$ cat src/rtl/job_seq_pkg.sv
// job_seq_pkg: sequencer state encoding and fail counter width shared by the job sequencer files.
package job_seq_pkg;
  typedef enum logic [1:0] {IDLE = 2'd0, BUSY = 2'd1, RETRY = 2'd2, FAILED = 2'd3} state_t;
  localparam int FAIL_CNT_W = 8;
endpackage

$ cat src/rtl/job_seq_fifo.sv
// job_seq_fifo: power-of-two input job FIFO with registered occupancy and head-of-queue output.
module job_seq_fifo #(
  parameter int DEPTH = 4,
  parameter int DW    = 8
) (
  input  logic          clk_i,
  input  logic          rst_ni,
  input  logic          push_i,
  input  logic [DW-1:0] data_i,
  input  logic          pop_i,
  output logic          full_o,
  output logic          empty_o,
  output logic [DW-1:0] head_o
);
  localparam int AW = $clog2(DEPTH);
  logic [DW-1:0] r_mem [DEPTH];
  logic [AW-1:0] r_wr, r_rd;
  logic [AW:0]   r_cnt;
  logic          w_push, w_pop;
  assign full_o  = r_cnt == (AW+1)'(DEPTH);
  assign empty_o = r_cnt == '0;
  assign head_o  = r_mem[r_rd];
  assign w_push  = push_i && !full_o;
  assign w_pop   = pop_i && !empty_o;
  always_ff @(posedge clk_i or negedge rst_ni)
    if (!rst_ni) begin
      r_wr  <= '0;
      r_rd  <= '0;
      r_cnt <= '0;
    end else begin
      if (w_push) r_wr <= r_wr + 1'b1;
      if (w_pop) r_rd <= r_rd + 1'b1;
      r_cnt <= r_cnt + (AW+1)'(w_push) - (AW+1)'(w_pop);
    end
  always_ff @(posedge clk_i)
    if (w_push) r_mem[r_wr] <= data_i;
endmodule

$ cat src/rtl/job_sequencer.sv
// job_sequencer: queues jobs and hands them to a worker with retry/fail tracking.
// Define JOB_SEQ_TIMEOUT_EN to add the worker response timeout.
module job_sequencer
  import job_seq_pkg::*;
#(
  parameter int DEPTH     = 4,
  parameter int DW        = 8,
  parameter int TIMEOUT   = 16,
  parameter int MAX_RETRY = 2
) (
  input  logic                  clk_i,
  input  logic                  rst_ni,
  input  logic                  req_valid_i,
  input  logic [DW-1:0]         req_data_i,
  output logic                  req_ready_o,
  output logic                  job_valid_o,
  output logic [DW-1:0]         job_data_o,
  input  logic                  job_ack_i,
  input  logic                  job_err_i,
  input  logic                  clr_i,
  output state_t                state_o,
  output logic [FAIL_CNT_W-1:0] fail_cnt_o
);
  localparam int RW = MAX_RETRY > 0 ? $clog2(MAX_RETRY + 1) : 1;
  state_t                r_state, w_state_nxt;
  logic [DW-1:0]         r_job, w_head;
  logic [RW-1:0]         r_retry;
  logic [FAIL_CNT_W-1:0] r_fail_cnt;
  logic                  w_full, w_empty, w_push, w_pop, w_timeout, w_fault;
  assign req_ready_o = !w_full;
  assign w_push      = req_valid_i && req_ready_o;
  assign w_pop       = r_state == IDLE && !w_empty;
  assign job_valid_o = r_state == BUSY;
  assign job_data_o  = r_job;
  assign state_o     = r_state;
  assign fail_cnt_o  = r_fail_cnt;
  job_seq_fifo #(.DEPTH(DEPTH), .DW(DW)) u_fifo (
    .clk_i  (clk_i),
    .rst_ni (rst_ni),
    .push_i (w_push),
    .data_i (req_data_i),
    .pop_i  (w_pop),
    .full_o (w_full),
    .empty_o(w_empty),
    .head_o (w_head)
  );
`ifdef JOB_SEQ_TIMEOUT_EN
  localparam int TW = TIMEOUT > 1 ? $clog2(TIMEOUT) : 1;
  logic [TW-1:0] r_timer;
  // timer restarts on every BUSY entry, including re-entry after RETRY
  always_ff @(posedge clk_i or negedge rst_ni)
    if (!rst_ni) r_timer <= '0;
    else r_timer <= r_state == BUSY ? r_timer + 1'b1 : '0;
  assign w_timeout = r_state == BUSY && r_timer == TW'(TIMEOUT - 1);
`else
  assign w_timeout = 1'b0;
`endif
  assign w_fault = job_err_i || w_timeout;
  always_comb begin
    w_state_nxt = r_state;
    case (r_state)
      IDLE:   w_state_nxt = w_empty ? IDLE : BUSY;
      BUSY:   w_state_nxt = job_ack_i ? IDLE : !w_fault ? BUSY :
                            32'(r_retry) < MAX_RETRY ? RETRY : FAILED;
      RETRY:  w_state_nxt = BUSY;
      FAILED: w_state_nxt = clr_i ? IDLE : FAILED;
    endcase
  end
  always_ff @(posedge clk_i or negedge rst_ni)
    if (!rst_ni) begin
      r_state    <= IDLE;
      r_job      <= '0;
      r_retry    <= '0;
      r_fail_cnt <= '0;
    end else begin
      r_state <= w_state_nxt;
      if (w_pop) r_job <= w_head;
      if (r_state == RETRY) r_retry <= r_retry + 1'b1;
      else if (w_state_nxt == IDLE) r_retry <= '0;
      if (r_state == BUSY && w_state_nxt == FAILED && r_fail_cnt != '1)
        r_fail_cnt <= r_fail_cnt + 1'b1;
    end
endmodule
$ cat config.mk
export PLATFORM = asap7
export DESIGN_NAME = job_sequencer
export DESIGN_NICKNAME = d
export VERILOG_FILES = /design/src/rtl/job_seq_pkg.sv /design/src/rtl/job_seq_fifo.sv /design/src/rtl/job_sequencer.sv
export SDC_FILE = /design/constraint.sdc
export NUM_CORES = 1
export LEC_CHECK = 0
export ABC_AREA = 1
export BUFFER_PORTS_ARGS = -buffer_cell BUFx2_ASAP7_75t_R
export CAP_MARGIN = 25
export CORE_UTILIZATION = 40
export CORNER = BC
export DETAILED_ROUTE_END_ITERATION = 10
export PLACE_DENSITY = 0.63
export REMOVE_ABC_BUFFERS = 1
export SYNTH_ARGS = -nofsm -noshare
export SYNTH_HDL_FRONTEND = slang
export SYNTH_SLANG_ARGS = --single-unit
export TNS_END_PERCENT = 5
$ cat constraint.sdc
# times in ps, capacitances in fF
create_clock -name clk_i -period 235 [get_ports clk_i]
set_clock_uncertainty 15 [all_clocks]
set_input_delay 11.75 -clock clk_i [delete_from_list [all_inputs] [get_ports clk_i]]
set_output_delay 11.75 -clock clk_i [all_outputs]
set_load 2 [all_outputs]
==> impl_metrics.yaml, run 1 <==
sta:
  fmax_mhz: 4410
  slew_headroom_pct: 70.4
  fin_crit_ps: 227
  setup_viol: 0
  tightest_slew_ps: 94.7
  rsz0062_at_grt: "false"
  period_share_pct: 96.6
  slew_violations: 0
  hold_viol: 0
grt:
  grt_max_degree: 28
  grt_usage_pct: 6.27
  grt.overflow.total: 0
  grt_pass1_wl_um: 1250
  grt_pass1_vias: 2955
placed_design:
  placed_cell_area_um2: 49.0
  place_hpwl_um: 494
  io_buffers: 33
  place_congestion: 0.513
floorplanning:
  ios: 34
  die_x_um: 12.4
  die_area_um2: 154
  initial_utilization_pct: 40.8
  die_h_um: 12.4
  rows: 38
  core-area_um2: 106
logic_synthesis:
  yosysUniqueCellTypes: 26
  post_synth_instance_area_um2: 43.4
  synth-seq-area-share_pct: 45.0
  synth_common_cells: "INVx1 (59), NOR2x1 (48), DFFHQNx1 (32)"
  yosys.area.top_type_share_pct: 23.6
  synth.avg_cell_area_um2: 0.134
  synthCells: 324
  synth_area_leaders: "DFFASRHQNx1 (24%), DFFHQNx1 (21%), NOR2x1 (9.7%), OA21x2 (6.1%), AO21x1 (6.0%)"
  ys_ff_latch: 59
  post-synth-top-area-cell: "DFFASRHQNx1"
  synth_ff_type: "DFFHQNx1"
  synthArstFlopShare_pct: 45.8
  synth_warnings: 1
  synth_most_common_cell: "INVx1"
clock_network:
  cts_tree: "done"
  clock_path_buffers: 2
  worstSkewPairLatency_ps: 44
  cts_buffers: 9
  root_buffer: "BUFx2"
  htreeDepth: 3
  cts_sinks: 59
  cts.clk_slew.worst_paths_ps: 21
critical_path:
  path_buf_inv: 1
  path_delay_family: "simple AND/OR/NAND/NOR gates"
  critPathArrivalTime_ps: 245
  worstPathRequired_ps: 253
  worstPathMaxFanout: 2
  cpPeakStageDelay_ps: 47
  endpoint_kind: "flop"
  path_cells: "AND2x4, NAND2x2, NAND2x2, INVx2, NAND2x1, OA21x2, NOR2x1, FAx1, XOR2x2, XOR2x2"
  critical_path_class: "flop to flop"
  crit_slowest_cell: "DFFASRHQNx1"
  crit_path_start_kind: "flop"
layout:
  regArea_um2: 19.6
  nNetsFinal: 454
  final_area_um2: 53.9
  area_growth_pct: 24.1
  drive_gt1_share_pct: 37.8
  diodes: 0
  nFillCells: 607
  multi_input_area_um2: 20.1
power_and_ir_drop:
  ir_drop_uv: 10800
  finalPower_mw: 2.15
  power_leakage_nw: 28.2
  p_per_area_nw_per_um2: 39900
drt:
  vias: 2890
  via_per_inst: 5.56
  wl_per_cell_um: 1.40
  firstDrtPassIters: 4
  drt_iter0_drc: 60
  drt-total-wl_um: 729
  drc_errors: 0
  detail-route-antenna-nets: 0
outcome:
  status: "finished, final reports clean"
flow_run:
  drv_cap: 0
hold_path:
  hp-class: "input port to flop"
## cell type report
type                            count  share of cell area [%]
Tie cell                           27                    2.19
Clock inverter                      3                   0.406
Inverter                           63                    5.27
Multi-Input combinational cell    192                    37.3
Clock buffer                       13                    2.43
Timing Repair Buffer               87                    12.0
Tap cell                           76                    4.11
Sequential cell                    59                    36.3
## metal layers
metal	vias to the layer above	share of wire (%)	wire [µm]	global-route usage [%]
M7	-	0	0	0
M6	0	0	0	0
M5	0	1.9	14	1.93
M4	22	7.0	51	1.89
M3	86	50	366	13.2
M2	1571	41	297	13.5
M1	1211	-	-	-
## sequential cells by signal (all words and copies together), names as in the netlist
register / count
fail_cnt_o: 8
job_data_o: 8
u_fifo.r_wr: 2
r_retry: 2
u_fifo.r_cnt: 3
u_fifo.r_rd: 2
state_o: 2
u_fifo.r_mem: 32
## cells in the final DEF, fill, tap and decap left out, drive strengths merged, types with 11 or more instances in the layout
cell | netlist | layout
AND2 | 11 | 11
AO21 | 32 | 32
BUF | 9 | 100
DFFASRHQN | 27 | 27
DFFHQN | 32 | 32
INV | 63 | 66
NAND2 | 26 | 26
NOR2 | 50 | 50
OA21 | 26 | 26
TIEHI | 1 | 27
## power breakdown
part | switching (mW) | total [mW] | leakage (nW) | internal [mW]
Combinational | 0.546 | 1.11 | 19.0 | 0.561
Sequential | 0.106 | 0.770 | 8.00 | 0.664
Clock | 0.142 | 0.272 | 1.13 | 0.130
Total | 0.794 | 2.15 | 28.2 | 1.36
## path summary, 6_finish.rpt
check | cells past startpoint | slack, ps | endpoint | startpoint
max | 10 | 8 | u_fifo.r_cnt[2] | u_fifo.r_cnt[0]
min | 5 | 3 | u_fifo.r_mem[3][4] | req_data_i[4]
max reg2reg | 10 | 8 | u_fifo.r_cnt[2] | u_fifo.r_cnt[0]
min reg2reg | 1 | 24 | job_data_o[3] | job_data_o[3]
max in group asynchronous | 5 | 173 | job_data_o[1] | rst_ni
min in group asynchronous | 5 | 8 | r_retry[1] | rst_ni
## worst register-to-register path: stages (launching register included)
cell	delay, ps
DFFASRHQNx1	47
AND2x4	19
NAND2x2	9
NAND2x2	10
INVx2	7
NAND2x1	9
OA21x2	19
NOR2x1	11
FAx1	19
XOR2x2	29
XOR2x2	23
## cells by family (layout without fill, tap and decap cells)
group,after synthesis,count (layout),synth area share [%]
AOI/OAI and AO/OA,85,85,20.3
xor gates and xnor gates,10,10,3.69
adders and majority gates,1,1,0.470
buffers and inverters,72,166,8.73
DFF,59,59,45.0
other,1,27,0.101
and+or+nand+nor,96,96,21.7
## timing repair
| action | in CTS | in global routing |
|---|---|---|
| hold endpoints to repair | 71 | 1 |
| endpoints found under the setup margin | 0 | 1 |
| resized for setup | 0 | 1 |
| hold buffers | 43 | 1 |
| setup buffers | 0 | 1 |
## through the flow
step / TNS (ps) / setup WS [ps] / util, % / hold slack [ps] / cells
after floorplan: -54.0 / -42.6 / - / -20.2 / 341
after global placement: 0 / 6.37 / 46.1 / 14.6 / 459
after detailed placement: 0 / 3.04 / 46.1 / 14.5 / 459
after CTS: 0 / 1.42 / 50.5 / 0.0658 / 518
after global routing: 0 / 1.46 / 50.7 / 0.609 / 520
final: 0 / 8.01 / 50.7 / 2.58 / 520
Power figures use the tool's default switching activity.
==> run 2: changes to the inputs <==
--- a/config.mk
+++ b/config.mk
@@ -8,10 +8,11 @@
 export ABC_AREA = 1
 export BUFFER_PORTS_ARGS = -buffer_cell BUFx2_ASAP7_75t_R
 export CAP_MARGIN = 25
-export CORE_UTILIZATION = 40
+export CORE_UTILIZATION = 53
 export CORNER = BC
+export CTS_CLUSTER_SIZE = 8
 export DETAILED_ROUTE_END_ITERATION = 10
-export PLACE_DENSITY = 0.63
+export PLACE_DENSITY = 0.78
 export REMOVE_ABC_BUFFERS = 1
 export SYNTH_ARGS = -nofsm -noshare
 export SYNTH_HDL_FRONTEND = slang
==> run 2 against run 1 <==
Register-to-register slack lost 2 ps. First-iteration DRC count grew 1.7%. Core utilization rose by 16 points. Fmax is 0.96% lower. Non-clock buffer count unchanged. Largest power group unchanged. Sequential power is essentially flat. Hold slack is essentially flat.
==> impl_metrics.yaml, run 2 (synthesis results as in run 1) <==
outcome:
  status: "finished, final reports clean"
sta:
  fmax_mhz: 4360
  setup_viol: 0
  period_share_pct: 97.5
  fin_crit_ps: 229
  hold_viol: 0
  rsz0062_at_grt: "true"
  tightest_slew_ps: 90.7
  slew_headroom_pct: 71.7
  whs_ps: 2.54
  slew_violations: 0
placed_design:
  place_hpwl_um: 468
  io_buffers: 33
  place_congestion: 0.520
grt:
  grt.overflow.total: 0
  grt_pass1_vias: 2734
  grt_usage_pct: 7.38
  grt_pass1_wl_um: 1170
  grt_max_degree: 28
critical_path:
  cpPeakStageDelay_ps: 47
  critPathArrivalTime_ps: 248
  endpoint_kind: "flop"
  worstPathMaxFanout: 2
  r2r_slack_ps: 6
  crit_slowest_cell: "DFFASRHQNx1"
  critical_path_class: "flop to flop"
  worstPathRequired_ps: 254
  r2r_end: "u_fifo.r_cnt[2]"
  r2r_cells: 10
  r2r_start: "u_fifo.r_cnt[0]"
  crit_path_start_kind: "flop"
  path_cells: "AND2x4, NAND2x2, NAND2x2, INVx2, NAND2x1, OA21x2, NOR2x1, FAx1, XOR2x2, XOR2x2"
floorplanning:
  die_x_um: 11.1
  ios: 34
  die_area_um2: 122
  core-area_um2: 80.4
  die_h_um: 11.1
  rows: 33
  initial_utilization_pct: 54.1
drt:
  m2_length_um: 270
  drc_errors: 0
  firstDrtPassIters: 3
  drt_iter0_drc: 61
  drt-total-wl_um: 680
  vias: 2857
  detail-route-antenna-nets: 0
  via_per_inst: 5.60
  wl_per_cell_um: 1.33
  dr_wl_m4_um: 50
  dr_wl_m3_um: 346
layout:
  area_growth_pct: 23.9
  layout_commonest_cell: "BUFx2"
  multi_input_area_um2: 20.1
  top_register: "u_fifo.r_mem"
  nNetsFinal: 454
  nFillCells: 414
  layout_common_cells: "BUFx2 (87), INVx1 (59), NOR2x1 (48)"
  diodes: 0
  largest_reg_flops: 32
  drive_gt1_share_pct: 37.8
  regArea_um2: 19.6
  postLayoutCoreUtil_pct: 67.0
clock_network:
  cts_setup_buffers: 0
  clock_path_buffers: 2
  cts_buffers: 9
  cts_sinks: 59
  cts.clk_slew.worst_paths_ps: 22
  root_buffer: "BUFx2"
  cts_tree: "done"
  worstSkewPairLatency_ps: 45
  htreeDepth: 3
power_and_ir_drop:
  power_frac_seq_pct: 35.5
  clkPwrFrac_pct: 13.9
  ir_drop_uv: 8500
  internal_power_mw: 1.38
  p_sw_share_pct: 36.3
  combinationalPowerShare_pct: 50.6
  power_leakage_nw: 28.4
  p_per_area_nw_per_um2: 40400
  p_sw_mw: 0.789
hold_path:
  hold_start: "req_data_i[1]"
  whs_endpoint: "u_fifo.r_mem[3][1]"
  whs_path_depth: 5
  hp-class: "input port to flop"
flow_run:
  drv_cap: 0
-- run 2: changes by cell type in the layout (fill, tap and decap cells not counted), sizes merged --
cell	change
INV	-1
BUF	+1
-- run 2: cell type report --
type / count / share of cell area [%]
Clock buffer: 14 / 2.95
Clock inverter: 2 / 0.271
Inverter: 63 / 5.28
Multi-Input combinational cell: 192 / 37.3
Sequential cell: 59 / 36.4
Tap cell: 66 / 3.58
Tie cell: 27 / 2.19
Timing Repair Buffer: 87 / 12.0
-- run 2: worst max-delay path: cells and delay by family (launching register included) --
| family | cells | cell delay, ps |
|---|---|---|
| fa+ha+maj | 1 | 18 |
| xor+xnor | 2 | 52 |
| buf+inv | 1 | 7 |
| simple gates | 5 | 59 |
| compound gates | 1 | 20 |
| flops | 1 | 47 |
-- run 2: per-layer routing --
layer  part of all wire [%]  track usage (%)
M2                       40             16.0
M3                       51             15.4
M4                      7.4             2.73
M5                      1.8             1.77
M6                        0                0
M7                        0                0
-- run 2: worst max-delay path by stage --
| stage | startpoint | endpoint | slack [ps] | cells after the start |
|---|---|---|---|---|
| floorplan | state_o[1] | u_fifo.r_cnt[2] | -43 | 9 |
| global placement | u_fifo.r_cnt[1] | u_fifo.r_cnt[2] | 7 | 10 |
| detailed placement | u_fifo.r_cnt[1] | u_fifo.r_cnt[2] | 2 | 10 |
| CTS | u_fifo.r_cnt[1] | u_fifo.r_cnt[2] | 0.2 | 10 |
| global route | u_fifo.r_cnt[0] | u_fifo.r_cnt[2] | -1 | 10 |
| finish | u_fifo.r_cnt[0] | u_fifo.r_cnt[2] | 6 | 10 |
-- run 2: through the flow --
| step | cells | TNS, ps | cell area, µm² | worst slack [ps] | total power [mW] |
|---|---|---|---|---|---|
| after floorplan | 341 | -54.0 | 43.6 | -42.6 | 1.64 |
| after global placement | 449 | 0 | 48.7 | 6.64 | 1.82 |
| after detailed placement | 449 | 0 | 48.7 | 1.57 | 1.83 |
| after CTS | 506 | 0 | 53.5 | 0.192 | 2.18 |
| after global routing | 510 | -1.22 | 53.8 | -1.22 | 2.25 |
| final | 510 | 0 | 53.8 | 5.81 | 2.17 |
-- run 2: timing repair --
action,CTS,global route
hold buffers,41,4
resized for setup,0,1
hold endpoints to repair,71,4
endpoints found under the setup margin,1,1
pin swaps,2,2
-- run 2: power by group through the flow --
stage	sequential, mW	clock, mW	combinational [mW]
finish	0.771	0.302	1.10
global route	0.781	0.317	1.15
CTS	0.771	0.305	1.10
detailed placement	0.786	0	1.05
global placement	0.783	0	1.04
floorplan	0.808	0	0.833
==> run 3: changes to the inputs <==
--- a/config.mk
+++ b/config.mk
@@ -8,13 +8,15 @@
 export ABC_AREA = 1
 export BUFFER_PORTS_ARGS = -buffer_cell BUFx2_ASAP7_75t_R
 export CAP_MARGIN = 25
-export CORE_UTILIZATION = 53
+export CORE_UTILIZATION = 54
 export CORNER = BC
 export CTS_CLUSTER_SIZE = 8
 export DETAILED_ROUTE_END_ITERATION = 10
-export PLACE_DENSITY = 0.78
+export PLACE_DENSITY = 0.79
 export REMOVE_ABC_BUFFERS = 1
 export SYNTH_ARGS = -nofsm -noshare
 export SYNTH_HDL_FRONTEND = slang
+export SYNTH_HIERARCHICAL = 1
+export SYNTH_MINIMUM_KEEP_SIZE = 0
 export SYNTH_SLANG_ARGS = --single-unit
 export TNS_END_PERCENT = 5
==> run 3 against run 2 <==
Register-to-register slack improved by 2 ps. Flip-flop and latch count did not move. Sequential share of layout area fell by 2.8 points. Global-route usage rose by 0.66 points. Fmax rose by 1.0%. Worst setup slack improved by 2.4 ps. First-iteration DRC count fell by 59%. Via count rose by 16%. Largest cell class unchanged.
==> impl_metrics.yaml, run 3 <==
outcome:
  status: "finished, final reports clean"
logic_synthesis:
  yosys.area.top_type_share_pct: 21.2
  synth_common_cells: "OAI21x1 (80), INVx1 (72), AO21x1 (41)"
  synth_ff_type: "DFFHQNx1"
  synth_most_common_cell: "OAI21x1"
  post-synth-top-area-cell: "DFFASRHQNx1"
  ys_ff_latch: 59
  synthArstFlopShare_pct: 45.8
  synthCells: 367
  synth_warnings: 33
  yosysUniqueCellTypes: 26
  synth_area_leaders: "DFFASRHQNx1 (21%), DFFHQNx1 (19%), OAI21x1 (19%), AO21x1 (7.4%), INVx1 (6.5%)"
  post_synth_instance_area_um2: 48.4
  synth.avg_cell_area_um2: 0.132
  synth-seq-area-share_pct: 40.4
hold_path:
  hold_start: "req_data_i[7]"
  hp-class: "input port to flop"
clock_network:
  worstSkewPairLatency_ps: 45
  htreeDepth: 3
  cts_tree: "done"
  clock_path_buffers: 2
  root_buffer: "BUFx2"
  cts.clk_slew.worst_paths_ps: 24
  cts_sinks: 59
  cts_buffers: 9
drt:
  drt-total-wl_um: 813
  wl_per_cell_um: 1.48
  vias: 3303
  detail-route-antenna-nets: 0
  firstDrtPassIters: 3
  drt_iter0_drc: 25
  via_per_inst: 5.99
  drc_errors: 0
sta:
  slew_headroom_pct: 71.8
  whs_ps: 0.653
  fin_crit_ps: 227
  period_share_pct: 96.5
  setup_viol: 0
  slew_violations: 0
  hold_viol: 0
  rsz0062_at_grt: "false"
  tightest_slew_ps: 90.4
  fmax_mhz: 4410
power_and_ir_drop:
  p_sw_share_pct: 45.1
  p_per_area_nw_per_um2: 38800
  power_leakage_nw: 29.1
  p_sw_mw: 1.02
  internal_power_mw: 1.24
  combinationalPowerShare_pct: 56.8
  clkPwrFrac_pct: 10.0
  power_frac_seq_pct: 33.2
  ir_drop_uv: 10700
critical_path:
  crit_path_start_kind: "flop"
  crit_slowest_cell: "DFFASRHQNx1"
  path_buf_inv: 3
  critPathArrivalTime_ps: 244
  path_cells: "BUFx3, NAND2x2, NOR2x1, INVx1, AND2x2, OAI21x1, BUFx3, XOR2x2"
  critical_path_class: "flop to flop"
  endpoint_kind: "flop"
  cp_common_cell: "BUFx3"
  worstPathRequired_ps: 252
  worstPathMaxFanout: 7
  cpPeakStageDelay_ps: 48
  path_delay_family: "buffers and inverters"
  r2r_start: "u_fifo/r_cnt[1]"
  critPathLaunch: "u_fifo/r_cnt[1]"
layout:
  top_register: "u_fifo/r_mem"
  diodes: 0
  drive_gt1_share_pct: 29.0
  layout_common_cells: "BUFx2 (81), OAI21x1 (80), INVx1 (72)"
  final_cells: 551
  layout_commonest_cell: "BUFx2"
  area_growth_pct: 20.3
  largest_reg_flops: 32
  nNetsFinal: 493
grt:
  grt_usage_pct: 8.04
  grt_max_degree: 28
  grt_pass1_vias: 3079
  grt_pass1_wl_um: 1400
  grt.overflow.total: 0
placed_design:
  io_buffers: 33
  place_hpwl_um: 599
  place_congestion: 0.498
  dp.cells: 496
floorplanning:
  core-area_um2: 86.3
  ios: 34
  die_area_um2: 131
  initial_utilization_pct: 56.1
  die_x_um: 11.5
  die_h_um: 11.5
  rows: 34
flow_run:
  drv_cap: 0
## run 3: cell types whose count changed after synthesis, moves of 4 or more
cell     before  now
AO21x1       30   41
NAND3x1       5   10
AOI21x1       9    5
INVx1        59   72
OAI21x1      10   80
NAND2x1      19   24
OA21x2       26    4
NOR2x1       48   22
AND2x2       10    2
AO221x1       6    0
## run 3: timing repair
action	CTS	global route
endpoints found under the hold margin	62	0
setup buffers	0	1
setup endpoints to repair	0	1
gates resized for setup	0	0
hold buffers	38	0
## run 3: cell families after synthesis
| logic type | share of synthesized area (%) |
|---|---|
| AO/OA/AOI/OAI | 29.1 |
| buffers and inverters | 9.67 |
| AND/OR/NAND/NOR | 16.5 |
| flip-flops | 40.4 |
| XOR/XNOR | 3.65 |
| other | 0.181 |
| adder cells (fa/ha/maj) | 0.422 |
## run 3: layer usage
metal / wire length (µm) / track usage (%) / vias to the layer above
M7: 0 / 0 / -
M6: 0 / 0 / 0
M5: 20 / 2.74 / 0
M4: 62 / 2.28 / 28
M3: 413 / 16.2 / 147
M2: 317 / 18.1 / 1780
M1: - / - / 1348
## run 3: final cells by class
type | instances | area (µm²)
Timing Repair Buffer | 85 | 6.52
Sequential cell | 59 | 19.6
Fill cell | 467 | 28.0
Clock buffer | 11 | 0.831
Inverter | 80 | 3.70
Multi-Input combinational cell | 216 | 24.1
Tie cell | 27 | 1.18
Tap cell | 68 | 1.98
Clock inverter | 5 | 0.394
## run 3: per-stage QoR
step           setup TNS, ps  setup WS, ps  util (%)  instance area (µm²)  total power, mW
2_1_floorplan          -1548         -50.9         -                 48.5             1.81
3_3_place_gp               0          14.7      62.8                 54.2             2.01
3_5_place_dp               0          9.22      62.8                 54.2             2.03
4_1_cts                    0          6.92      67.4                 58.1             2.26
5_1_grt                    0         0.143      67.5                 58.2             2.35
6_report                   0          8.18      67.5                 58.2             2.26
## run 3: worst register-to-register path, delay by kind of cell, from the launching register on
| family | cells | stage delay [ps] |
|---|---|---|
| xor+xnor | 1 | 25 |
| simple gates | 3 | 43 |
| compound gates | 1 | 24 |
| flops | 1 | 48 |
| buf+inv | 3 | 59 |
## run 3: final timing paths
check | cells past startpoint | slack (ps) | end
setup / recovery | 8 | 8 | u_fifo/r_wr[0]
hold / removal | 6 | 0.7 | u_fifo/r_mem[2][7]
setup reg to reg | 8 | 8 | u_fifo/r_wr[0]
hold reg to reg | 1 | 27 | fail_cnt_o[7]
max in group asynchronous | 5 | 176 | state_o[1]
min in group asynchronous | 5 | 7 | u_fifo/r_wr[0]
## run 3: power groups by stage
stage / combinational (mW) / clock [mW] / sequential [mW]
after floorplan: 1.01 / 0 / 0.805
after global placement: 1.24 / 0 / 0.763
after detailed placement: 1.26 / 0 / 0.766
after CTS: 1.28 / 0.227 / 0.752
after global routing: 1.35 / 0.240 / 0.760
final: 1.28 / 0.227 / 0.751
